## config.mk

```make
export PLATFORM = asap7
export DESIGN_NAME = param_alu
export DESIGN_NICKNAME = d
export VERILOG_FILES = /design/src/rtl/param_alu.sv
export SDC_FILE = /design/constraint.sdc
export NUM_CORES = 1
export LEC_CHECK = 0
export BUFFER_PORTS_ARGS = -buffer_cell BUFx2_ASAP7_75t_R
export CAP_MARGIN = 20
export CORE_ASPECT_RATIO = 0.7
export CORE_MARGIN = 1
export CORE_UTILIZATION = 55
export CORNER = WC
export DETAILED_ROUTE_END_ITERATION = 8
export GPL_TIMING_DRIVEN = 0
export PLACE_DENSITY = 0.79
export SKIP_LAST_GASP = 1
export SYNTH_ARGS = -nofsm -noshare
export SYNTH_HDL_FRONTEND = slang
export SYNTH_SLANG_ARGS = --single-unit
export TNS_END_PERCENT = 30
```

## constraint.sdc

```tcl
# times in ps, capacitances in fF
create_clock -name clk -period 1040 [get_ports clk]
set_input_delay 156 -clock clk [delete_from_list [all_inputs] [get_ports clk]]
set_output_delay 156 -clock clk [all_outputs]
set_load 0.5 [all_outputs]
```

## src/rtl/param_alu.sv

```systemverilog
`default_nettype none
// ============================================================================
//  Module   : param_alu
//  Purpose  : Parametrised WIDTH-bit ALU with a 2*WIDTH-bit registered
//             result. Supports add, and, xor, sub (all single cycle) and an
//             unsigned multiply with a configurable latency. Operands and
//             opcode are latched on accept, so the inputs may change freely
//             while the operation executes.
//  Revision : 1.0 - initial release
// ----------------------------------------------------------------------------
//  Parameters
//    WIDTH        operand width in bits (2..32)
//    MUL_LATENCY  cycles from multiply accept to done (1..16)
//  Ports
//    clk       in   rising-edge clock
//    reset_n   in   synchronous active-low reset
//    start     in   operation request, sampled on the rising edge
//    op        in   3-bit opcode (000 nop, 001 add, 010 and, 011 xor,
//                   100 mul, 101 sub, 110/111 illegal)
//    A, B      in   WIDTH-bit unsigned operands
//    result    out  2*WIDTH-bit registered result
//    done      out  one-cycle completion pulse
//    busy      out  high while an accepted operation executes
//    err       out  one-cycle illegal-opcode pulse (PARAM_ALU_ERR_EN only)
//  Build option
//    PARAM_ALU_ERR_EN  when defined, adds the err port; otherwise illegal
//                      opcodes are ignored exactly like no_op.
// ============================================================================
module param_alu #(
  parameter int WIDTH       = 8,
  parameter int MUL_LATENCY = 3
) (
  input  logic                 clk,
  input  logic                 reset_n,
  input  logic                 start,
  input  logic [2:0]           op,
  input  logic [WIDTH-1:0]     A,
  input  logic [WIDTH-1:0]     B,
  output logic [2*WIDTH-1:0]   result,
  output logic                 done,
  output logic                 busy
`ifdef PARAM_ALU_ERR_EN
  ,
  output logic                 err
`endif
);

  // --------------------------------------------------------------------------
  // Constants
  // --------------------------------------------------------------------------
  localparam logic [2:0] c_OP_NOP = 3'b000;
  localparam logic [2:0] c_OP_ADD = 3'b001;
  localparam logic [2:0] c_OP_AND = 3'b010;
  localparam logic [2:0] c_OP_XOR = 3'b011;
  localparam logic [2:0] c_OP_MUL = 3'b100;
  localparam logic [2:0] c_OP_SUB = 3'b101;

  localparam logic [1:0] c_ST_IDLE = 2'd0;
  localparam logic [1:0] c_ST_EXEC = 2'd1;
  localparam logic [1:0] c_ST_DONE = 2'd2;

  // Counter holds (latency - 1); MUL_LATENCY=1 degenerates to a 1-bit counter
  // that is always loaded with zero.
  localparam int CNT_W = (MUL_LATENCY > 1) ? $clog2(MUL_LATENCY) : 1;
  localparam logic [CNT_W-1:0] c_MUL_CNT = CNT_W'(MUL_LATENCY - 1);
  localparam logic [CNT_W-1:0] c_CNT_ONE = CNT_W'(1);

  localparam int RW = 2 * WIDTH;

  // --------------------------------------------------------------------------
  // State and datapath registers
  // --------------------------------------------------------------------------
  logic [1:0]       state_q,  state_d;
  logic [CNT_W-1:0] cnt_q,    cnt_d;
  logic [WIDTH-1:0] a_q,      a_d;
  logic [WIDTH-1:0] b_q,      b_d;
  logic [2:0]       op_q,     op_d;
  logic [RW-1:0]    result_q, result_d;

  logic             w_legal_op;
  logic             w_accept;
  logic             w_not_exec;
  logic [RW-1:0]    w_a_ext;
  logic [RW-1:0]    w_b_ext;
  logic [RW-1:0]    w_alu;

  // Only the five real operations may be accepted; no_op and 110/111 never
  // enter EXEC and therefore never produce done.
  always_comb begin
    w_legal_op = 1'b0;
    case (op)
      c_OP_ADD, c_OP_AND, c_OP_XOR, c_OP_MUL, c_OP_SUB: w_legal_op = 1'b1;
      default:                                          w_legal_op = 1'b0;
    endcase
  end

  // IDLE and DONE both have busy low, so a request arriving in the DONE
  // cycle is accepted and back-to-back single-cycle ops run every 2 cycles.
  assign w_not_exec = (state_q != c_ST_EXEC);
  assign w_accept   = start & w_not_exec & w_legal_op;

  // --------------------------------------------------------------------------
  // Arithmetic on the latched operands. Zero-extending both operands to
  // 2*WIDTH before subtracting gives the sign-extended difference modulo
  // 2^(2*WIDTH), and the truncated 2*WIDTH product is the full W x W product.
  // --------------------------------------------------------------------------
  assign w_a_ext = {{WIDTH{1'b0}}, a_q};
  assign w_b_ext = {{WIDTH{1'b0}}, b_q};

  always_comb begin
    w_alu = '0;
    case (op_q)
      c_OP_ADD: w_alu = w_a_ext + w_b_ext;
      c_OP_AND: w_alu = w_a_ext & w_b_ext;
      c_OP_XOR: w_alu = w_a_ext ^ w_b_ext;
      c_OP_SUB: w_alu = w_a_ext - w_b_ext;
      c_OP_MUL: w_alu = w_a_ext * w_b_ext;
      c_OP_NOP: w_alu = '0;
      default:  w_alu = '0;
    endcase
  end

  // --------------------------------------------------------------------------
  // Process 1: state register (also holds the datapath registers)
  // --------------------------------------------------------------------------
  always_ff @(posedge clk) begin
    if (!reset_n) begin
      state_q  <= c_ST_IDLE;
      cnt_q    <= '0;
      a_q      <= '0;
      b_q      <= '0;
      op_q     <= c_OP_NOP;
      result_q <= '0;
    end else begin
      state_q  <= state_d;
      cnt_q    <= cnt_d;
      a_q      <= a_d;
      b_q      <= b_d;
      op_q     <= op_d;
      result_q <= result_d;
    end
  end

  // --------------------------------------------------------------------------
  // Process 2: next-state logic
  // --------------------------------------------------------------------------
  always_comb begin
    state_d  = state_q;
    cnt_d    = cnt_q;
    a_d      = a_q;
    b_d      = b_q;
    op_d     = op_q;
    result_d = result_q;

    case (state_q)
      c_ST_IDLE, c_ST_DONE: begin
        if (w_accept) begin
          state_d = c_ST_EXEC;
          a_d     = A;
          b_d     = B;
          op_d    = op;
          cnt_d   = (op == c_OP_MUL) ? c_MUL_CNT : '0;
        end else begin
          state_d = c_ST_IDLE;
        end
      end

      c_ST_EXEC: begin
        // The result is captured on the same edge that enters DONE, so
        // result and done become visible together.
        if (cnt_q == '0) begin
          state_d  = c_ST_DONE;
          result_d = w_alu;
        end else begin
          cnt_d = cnt_q - c_CNT_ONE;
        end
      end

      default: begin
        state_d = c_ST_IDLE;
        cnt_d   = '0;
      end
    endcase
  end

  // --------------------------------------------------------------------------
  // Process 3: outputs decoded from the registered state
  // --------------------------------------------------------------------------
  always_comb begin
    done = (state_q == c_ST_DONE);
    busy = (state_q == c_ST_EXEC);
  end

  assign result = result_q;

`ifdef PARAM_ALU_ERR_EN
  // --------------------------------------------------------------------------
  // Illegal-opcode flag: a request with op 110/111 while not busy pulses err
  // for one cycle and leaves the FSM and result untouched.
  // --------------------------------------------------------------------------
  logic err_q, err_d;

  assign err_d = start & w_not_exec & (op[2:1] == 2'b11);

  always_ff @(posedge clk) begin
    if (!reset_n) begin
      err_q <= 1'b0;
    end else begin
      err_q <= err_d;
    end
  end

  assign err = err_q;
`endif

endmodule
`default_nettype wire

```

==> impl_metrics.yaml, run 1 <==
worst_setup_path:
  startpoint_type: "flip-flop"
  reg2reg_from: "a_q[2]"
  critical_path_class: "reg -> reg"
  crit_fanout: 10
  r2r_setup_slack_ps: 25
  crit_chain: "BUFx4f, OR2x2, FAx1, FAx1, XOR2x2, FAx1, INVx1, FAx1, INVx1, FAx1, MAJx2, AOI211x1, OA211x2, OR2x2, AO32x1, AO21x1, XNOR2x1, AO22x2"
  worstReg2RegEnd: "result[13]"
  reg2regPathDepth: 18
  required_ps: 1120
  slowest_stage: "FAx1"
  crit_path_start: "a_q[2]"
  cp-endpoint: "result[13]"
  worst_path_most_repeated_cell: "FAx1"
  slowest_delay_ps: 108
  path_depth: 18
  cpLargestDelayFamily: "adder cells"
  crit_buf_inv: 3
  end_kind: "flip-flop"
  cp.arrival_ps: 1095
clocking:
  clock-root-buffer: "BUFx4"
  tritoncts.num_buffers: 5
  clk_path_buf_depth: 2
  cts_sinks: 39
  insertion_delay_ps: 83
  cts_max_level: 2
  cts_tree: "built"
  ctsHoldBuffers: 0
  clk_pin_slew_ps: 37
sta:
  setup_viol: 0
  period_share: 0.9759
  slew_violations: 0
  fin_skew_ps: 5.421
  relSlewSlack: 0.2211
  rsz0062_at_grt: "yes"
  period_needed_ps: 1015
  hold-worst-slack_ps: 86.62
  fmax_mhz: 985.3
  tns_ps: 0
  worstMarginPinSlew_ps: 249.3
  hold_violations: 0
power:
  p_per_area_nw_per_um2: 1609
  power.leakage_nw: 1011
  ir_worst_vdd_v: 0.0007253
cells_and_area:
  stdcell_area_um2: 76.59
  final_cells: 741
  final_net_count: 737
  insertedDiodeCount: 0
  final_util: 0.6280
  layout-area-overhead-vs-synth_pct: 12.12
  nFillCells: 663
  drive_gt1_frac: 0.4621
placed_design:
  dp_hpwl_um: 1168
  placed_cell_area_um2: 73.25
  port_buffers: 39
  place_inst: 701
  gp_congestion: 0.6225
synth:
  synth.top_cells.by_count: "95 x INVx1, 63 x BUFx2, 57 x NOR2x1"
  async_flop_share: 0
  syn_avg_cell_area_um2: 0.1150
  syn-num-nets: 659
  synth_top_area_cell: "DFFHQNx1"
  syn_area_um2: 68.31
  synth_cell_types: 41
  ys_ff_latch: 39
  syn_inst: 594
  synth_top_area_frac: 0.1665
  ys_seq_area_frac: 0.1665
  synthTopCellsByArea: "DFFHQNx1 17%, FAx1 13%, OA211x2 7.5%"
  yosysWarningCount: 1
  synthFlopType: "DFFHQNx1"
  synth.most_common_cell: "INVx1"
floorplan:
  rows: 34
  ios: 40
  coreArea_um2: 121.9
  initial_core_util: 0.5601
  dieArea_um2: 173.5
  chipHeight_um: 11.32
  fp.dieW_um: 15.32
route:
  drt_first_iter_violations: 219
  vias: 5316
  firstDrtPassIters: 4
  ant_nets: 0
  wl_per_cell_um: 1.977
  m2Wirelength_um: 514
  dr_wl_m3_um: 724
  wl_um: 1465
  viasPerCell: 7.174
  m4_length_um: 189
  route.detailed.drc: 0
global_route:
  grt_remaining_overflow: 0
  track_usage: 0.1046
  grt_max_degree: 12
  grt_pass1_vias: 5006
  grt_pass1_wl_um: 2317
outcome:
  run_status: "finished clean"
min_path:
  hold_path.class: "reg -> reg"
run:
  maxCapViolations: 0
-- report_power, final --
group | total (mW) | switching (mW) | leakage [nW] | internal (mW)
logic | 0.0597 | 0.0294 | 891 | 0.0295
registers | 0.0404 | 0.00186 | 106 | 0.0384
clock network | 0.0231 | 0.0117 | 14.4 | 0.0114
-- metal layers --
metal,global-route usage,up-vias,share of wire
M4,0.02868,49,0.13
M5,0.01654,2,0.024
M6,0,0,0.00068
M2,0.2491,2908,0.35
M7,0,-,0
M1,-,1974,-
M3,0.2125,383,0.49
-- how the worst min path moves through the flow --
stage                          start         end  slack [ps]  depth (start not counted)
after floorplan           result[10]  result[10]          82                          1
after CTS                 result[10]  result[10]          88                          1
after global placement    result[10]  result[10]          86                          1
final                     result[10]  result[10]          87                          1
after detailed placement  result[10]  result[10]          86                          1
after global routing      result[10]  result[10]          94                          1
-- kinds of logic (layout without fill, tap and decap cells) --
logic type,count (synthesis),count (layout),share of synthesized area
fa+ha+maj,55,55,0.1515
flops,39,39,0.1665
buf+inv,162,241,0.1345
xor+xnor,56,56,0.1323
simple gates,159,159,0.2090
compound gates,123,123,0.2062
-- sequential cells by signal, summed over array words and instances, names as in the netlist --
| name | cells |
|---|---|
| result | 16 |
| state_q | 2 |
| op_q | 3 |
| b_q | 8 |
| a_q | 8 |
| cnt_q | 2 |
-- through the flow --
stage	setup WS, ps	power [mW]
after global placement	-71.63	0.09682
after floorplan	-1.556	0.08953
after CTS	-8.674	0.1214
after global routing	-10.21	0.1271
after detailed placement	-84.06	0.09788
final	25.04	0.1232
-- layout make-up --
type                            count  area (um^2)  area share
Buffer                             64        4.957     0.06472
Clock buffer                        8       0.8602     0.01123
Inverter                           95        4.155     0.05425
Multi-Input combinational cell    393        47.75      0.6235
Sequential cell                    39        11.37      0.1485
Tap cell                           68        1.983     0.02589
Timing Repair Buffer               74        5.511     0.07196
-- cells in the final DEF, fill, tap and decap left out, drive strengths merged, types with 15 or more instances in the layout --
cell and n:
AND2 15, AND3 19, AO21 37, BUF 146
DFFHQN 39, FA 43, INV 95, NAND2 18
NOR2 58, OA211 44, OR2 21, OR3 15
XNOR2 35, XOR2 21
-- timing repair --
item / 4_1_cts / 5_1_grt
resized for setup: 3 / 5
endpoints found under the setup margin: 6 / 5
setup buffers: 17 / 18
pin swaps: 15 / 16
Note: power is estimated with default switching activity, not from simulation.
==> run 2: changes to the inputs <==
- PLACE_DENSITY: 0.79 -> not set
- PLACE_DENSITY_LB_ADDON: not set -> 0.25
==> run 2 against run 1 <==
  * Clock power down 10%
  * Combinational power hardly changed
  * Clock skew increased by 1.1 ps
  * Critical path type unchanged
==> impl_metrics.yaml, run 2 (same netlist as run 1, synthesis figures left out) <==
floorplan:
  ios: 40
  fp.dieW_um: 15.32
  dieArea_um2: 173.5
  chipHeight_um: 11.32
  rows: 34
  coreArea_um2: 121.9
  initial_core_util: 0.5601
placed_design:
  dp_hpwl_um: 1166
  port_buffers: 39
  dp_slack_ps: -88.69
  placed_cell_area_um2: 73.25
  gp_congestion: 0.6095
sta:
  relSlewSlack: 0.2512
  period_share: 0.9685
  slew_violations: 0
  period_needed_ps: 1007
  timing.final.ws_setup_ps: 32.75
  worstMarginPinSlew_ps: 239.6
  hold-worst-slack_ps: 86.58
  fin_skew_ps: 6.541
  rsz0062_at_grt: "yes"
  fmax_mhz: 992.8
  hold_violations: 0
  setup_viol: 0
route:
  firstDrtPassIters: 4
  m2Wirelength_um: 542
  ant_nets: 0
  route.detailed.drc: 0
  drt_first_iter_violations: 185
  viasPerCell: 7.177
  wl_per_cell_um: 1.964
  m4_length_um: 175
  dr_wl_m3_um: 716
  wl_um: 1465
  vias: 5354
clocking:
  ctsHoldBuffers: 0
  clock-root-buffer: "BUFx4"
  tritoncts.num_buffers: 5
  clk_pin_slew_ps: 37
  clk_path_buf_depth: 2
  cts_sinks: 39
  cts_max_level: 2
  cts_tree: "built"
  insertion_delay_ps: 85
min_path:
  hold_path.class: "reg -> reg"
  holdCritStartpoint: "result[10]"
  holdPathEnd: "result[10]"
  whs_path_depth: 1
global_route:
  grt_pass1_vias: 4759
  grt_max_degree: 13
  grt_remaining_overflow: 0
  grt_pass1_wl_um: 2317
  track_usage: 0.1063
cells_and_area:
  mostFrequentLayoutCells: "119 x BUFx2, 94 x INVx1, 57 x NOR2x1"
  ff_latch_area_um2: 11.37
  final_net_count: 742
  drive_gt1_frac: 0.4676
  stdcell_area_um2: 77.08
  nFillCells: 674
  final_common_cell: "BUFx2"
  layout-area-overhead-vs-synth_pct: 12.85
  final_util: 0.6321
  insertedDiodeCount: 0
  largest_register_ffs: 16
  multi_input_area_um2: 47.75
run:
  maxCapViolations: 0
power:
  power_uw: 121.0
  power.leakage_nw: 1027
  ir_worst_vdd_v: 0.0006895
  p_per_area_nw_per_um2: 1570
worst_setup_path:
  required_ps: 1128
  worstReg2RegEnd: "result[12]"
  startpoint_type: "flip-flop"
  critical_path_class: "reg -> reg"
  reg2regPathDepth: 19
  cp.arrival_ps: 1095
  crit_fanout: 10
  end_kind: "flip-flop"
  r2r_setup_slack_ps: 33
  reg2reg_from: "b_q[7]"
outcome:
  run_status: "finished clean"
[run 2: changes by cell type in the layout (fill, tap and decap cells not counted)]
cell,change
BUFx3,+4
BUFx2,-3
BUFx6f,+2
INVx3,+2
BUFx10,-1
BUFx4f,+1
INVx1,-1
INVx2,+1
[run 2: worst max-delay path by stage]
stage,startpoint,endpoint,cells past startpoint
final,b_q[7],result[12],19
after CTS,b_q[5],result[12],15
after global routing,b_q[7],result[12],19
after global placement,a_q[6],result[12],18
after floorplan,a_q[1],result[13],20
after detailed placement,a_q[6],result[12],18
[run 2: final cells by class]
class | count | area share
clock inverter | 2 | 0.001891
timing repair buffer | 80 | 0.07887
tap | 68 | 0.02572
clock buffer | 6 | 0.007566
buffer | 63 | 0.06488
inverter | 95 | 0.05409
multi-input combinational | 393 | 0.6194
sequential | 39 | 0.1475
[run 2: worst max-delay path: stages, from the launching register on]
cell,delay [ps]
DFFHQNx1,86
BUFx6f,35
BUFx2,53
NOR2x1,36
XNOR2x2,51
XNOR2x2,57
FAx1,64
INVx1,30
FAx1,57
INVx1,28
FAx1,119
BUFx3,43
OA222x2,47
AO221x1,53
OA222x2,52
OR2x2,41
XOR2x1,41
AO21x1,33
OA211x2,53
BUFx3,29
[run 2: per-layer routing]
| metal | vias up | part of all wire | track usage |
|---|---|---|---|
| M1 | 1986 | - | - |
| M2 | 2966 | 0.37 | 0.2608 |
| M3 | 367 | 0.49 | 0.2136 |
| M4 | 35 | 0.12 | 0.02405 |
| M5 | 0 | 0.020 | 0.01678 |
| M6 | 0 | 0 | 0 |
| M7 | - | 0 | 0 |
[run 2: timing repair]
| action | CTS | global route |
|---|---|---|
| endpoints found under the setup margin | 6 | 5 |
| setup buffers | 22 | 19 |
| hold endpoints to repair | 0 | 0 |
| resized for setup | 5 | 11 |
| pin swaps | 11 | 20 |
[run 2: power by group]
group          switching [mW]  internal, mW
registers             0.00175        0.0384
clock network          0.0126       0.00818
logic                  0.0293        0.0298
total                  0.0437        0.0763
[run 2: metrics by stage]
stage          setup TNS, ps  cells
4_1_cts               -1.093    730
5_1_grt               -4.228    746
2_1_floorplan         -1.556    594
6_report                   0    746
3_3_place_gp          -211.2    701
3_5_place_dp          -304.0    701
==> run 3: changes to the inputs <==
- ABC_AREA: not set -> 1
==> run 3 against run 2 <==
  * Clock skew is 0.11 ps lower
  * Maximum frequency about the same
  * Sequential share of layout area up 1.4 points
  * First-iteration DRC count is 42% lower
  * Sequential power barely moved
  * Design area shrank 8.6%
  * Cell count fell by 7.6%
  * Global-route usage decreased by 0.73 points
  * Critical path type unchanged
  * Largest cell class unchanged
==> impl_metrics.yaml, run 3 <==
cells_and_area:
  drive_gt1_frac: 0.3499
  layout-area-overhead-vs-synth_pct: 9.671
  final_common_cell: "INVx1"
  mostFrequentLayoutCells: "115 x INVx1, 73 x NOR2x1, 69 x BUFx2"
  final_net_count: 687
  multi_input_area_um2: 44.70
  ff_latch_area_um2: 11.37
  largest_register_ffs: 16
  nFillCells: 642
  final_cells: 689
  stdcell_area_um2: 70.44
  final_util: 0.6151
  insertedDiodeCount: 0
route:
  vias: 4743
  firstDrtPassIters: 4
  dr_wl_m3_um: 547
  route.detailed.drc: 0
  ant_nets: 0
  wl_um: 1275
  m2Wirelength_um: 522
  viasPerCell: 6.884
  wl_per_cell_um: 1.851
  m4_length_um: 186
  drt_first_iter_violations: 107
synth:
  syn_inst: 574
  synth.most_common_cell: "INVx1"
  ys_seq_area_frac: 0.1771
  syn-num-nets: 639
  syn_area_um2: 64.23
  synth_top_area_frac: 0.1771
  syn_avg_cell_area_um2: 0.1119
  async_flop_share: 0
  synth.top_cells.by_count: "118 x INVx1, 73 x NOR2x1, 62 x OA21x2"
  yosysWarningCount: 1
  ys_ff_latch: 39
  synth_top_area_cell: "DFFHQNx1"
  synthTopCellsByArea: "DFFHQNx1 18%, FAx1 14%, NOR2x1 9.9%"
  synth_cell_types: 29
  synthFlopType: "DFFHQNx1"
power:
  power.leakage_nw: 908.8
  p_per_area_nw_per_um2: 1704
  ir_worst_vdd_v: 0.001004
global_route:
  track_usage: 0.09897
  grt_pass1_vias: 4459
  grt_remaining_overflow: 0
  grt_max_degree: 13
  grt_pass1_wl_um: 2127
sta:
  worstMarginPinSlew_ps: 152.8
  slew_violations: 0
  period_needed_ps: 1006
  tns_ps: 0
  fmax_mhz: 993.6
  setup_viol: 0
  fin_skew_ps: 6.431
  rsz0062_at_grt: "yes"
  hold_violations: 0
  timing.final.ws_setup_ps: 33.60
  period_share: 0.9677
  relSlewSlack: 0.5225
floorplan:
  chipHeight_um: 11.04
  rows: 33
  ios: 40
  dieArea_um2: 164.7
  initial_core_util: 0.5609
  coreArea_um2: 114.5
  fp.dieW_um: 14.92
min_path:
  hold_path.class: "reg -> reg"
worst_setup_path:
  required_ps: 1103
  critical_path_class: "reg -> reg"
  crit_fanout: 9
  end_kind: "flip-flop"
  startpoint_type: "flip-flop"
  cp.arrival_ps: 1069
clocking:
  clk_pin_slew_ps: 36
  insertion_delay_ps: 83
  cts_sinks: 39
  ctsHoldBuffers: 0
  clk_path_buf_depth: 2
  tritoncts.num_buffers: 5
  cts_max_level: 2
  clock-root-buffer: "BUFx4"
  cts_tree: "built"
placed_design:
  place_inst: 679
  port_buffers: 39
  placed_cell_area_um2: 68.99
  dp_hpwl_um: 1096
  gp_congestion: 0.5860
  dp_slack_ps: 13.27
run:
  maxCapViolations: 0
outcome:
  run_status: "finished clean"
[run 3: cell types whose count changed after synthesis, sizes merged, moves of 18 or more]
| cell | previous run | this run |
|---|---|---|
| OA21 | 10 | 62 |
| OA211 | 44 | 5 |
| BUF | 67 | 35 |
| XNOR2 | 35 | 7 |
| INV | 95 | 118 |
| OR2 | 21 | 0 |
| AO21 | 37 | 17 |
| AOI21 | 2 | 20 |
[run 3: metal layers]
metal	up-vias	share of wire	GRT usage
M3	321	0.43	0.1770
M4	26	0.15	0.03500
M6	0	0.0024	0
M7	-	0	0
M2	2591	0.41	0.2583
M1	1803	-	-
M5	2	0.012	0.01268
[run 3: what timing repair did]
action / CTS / global route
setup buffers: 0 / 2
setup endpoints to repair: 0 / 4
resized for setup: 0 / 4
[run 3: final timing paths]
kind	from	endpoint	slack [ps]	cells after the start
min reg2reg	result[8]	result[8]	92	1
max reg2reg	b_q[2]	result[13]	34	21
min	result[8]	result[8]	92	1
max	b_q[2]	result[13]	34	21
[run 3: worst max-delay path: stages, from the launching register on]
cell,delay [ps]
DFFHQNx1,95
BUFx2,68
INVx2,46
NAND2x1,42
FAx1,79
BUFx3,39
XNOR2x2,57
FAx1,100
FAx1,64
FAx1,44
INVx1,36
FAx1,34
INVx1,29
NAND2x1,23
AOI21x1,27
NAND2x1,20
AO21x1,45
OAI21x1,24
AOI21x1,25
XOR2x2,55
NAND2x1,15
AOI21x1,17
[run 3: final cells by class]
type / count / area share
multi-input combinational: 382 / 0.6347
sequential: 39 / 0.1615
inverter: 118 / 0.07390
timing repair buffer: 41 / 0.04264
buffer: 35 / 0.04264
tap: 66 / 0.02732
clock buffer: 8 / 0.01739
[run 3: report_power, final]
part	internal (mW)	switching, mW	leakage [nW]	total [mW]
logic	0.0212	0.0276	780	0.0495
clock network	0.0182	0.0119	23.3	0.0301
registers	0.0384	0.00185	105	0.0404
total	0.0778	0.0413	909	0.120
[run 3: stage by stage]
step / total power [mW] / hold WS, ps
2_1_floorplan: 0.08338 / 86.08
3_3_place_gp: 0.09014 / 89.48
3_5_place_dp: 0.09087 / 91.91
4_1_cts: 0.1200 / 92.36
5_1_grt: 0.1238 / 95.61
6_report: 0.1200 / 92.44
[run 3: cell families after synthesis]
family	count (synthesis)	synth area share
flops	39	0.1771
fa+ha+maj	45	0.1407
buf+inv	153	0.1269
xor+xnor	33	0.08241
simple gates	159	0.2227
compound gates	145	0.2502
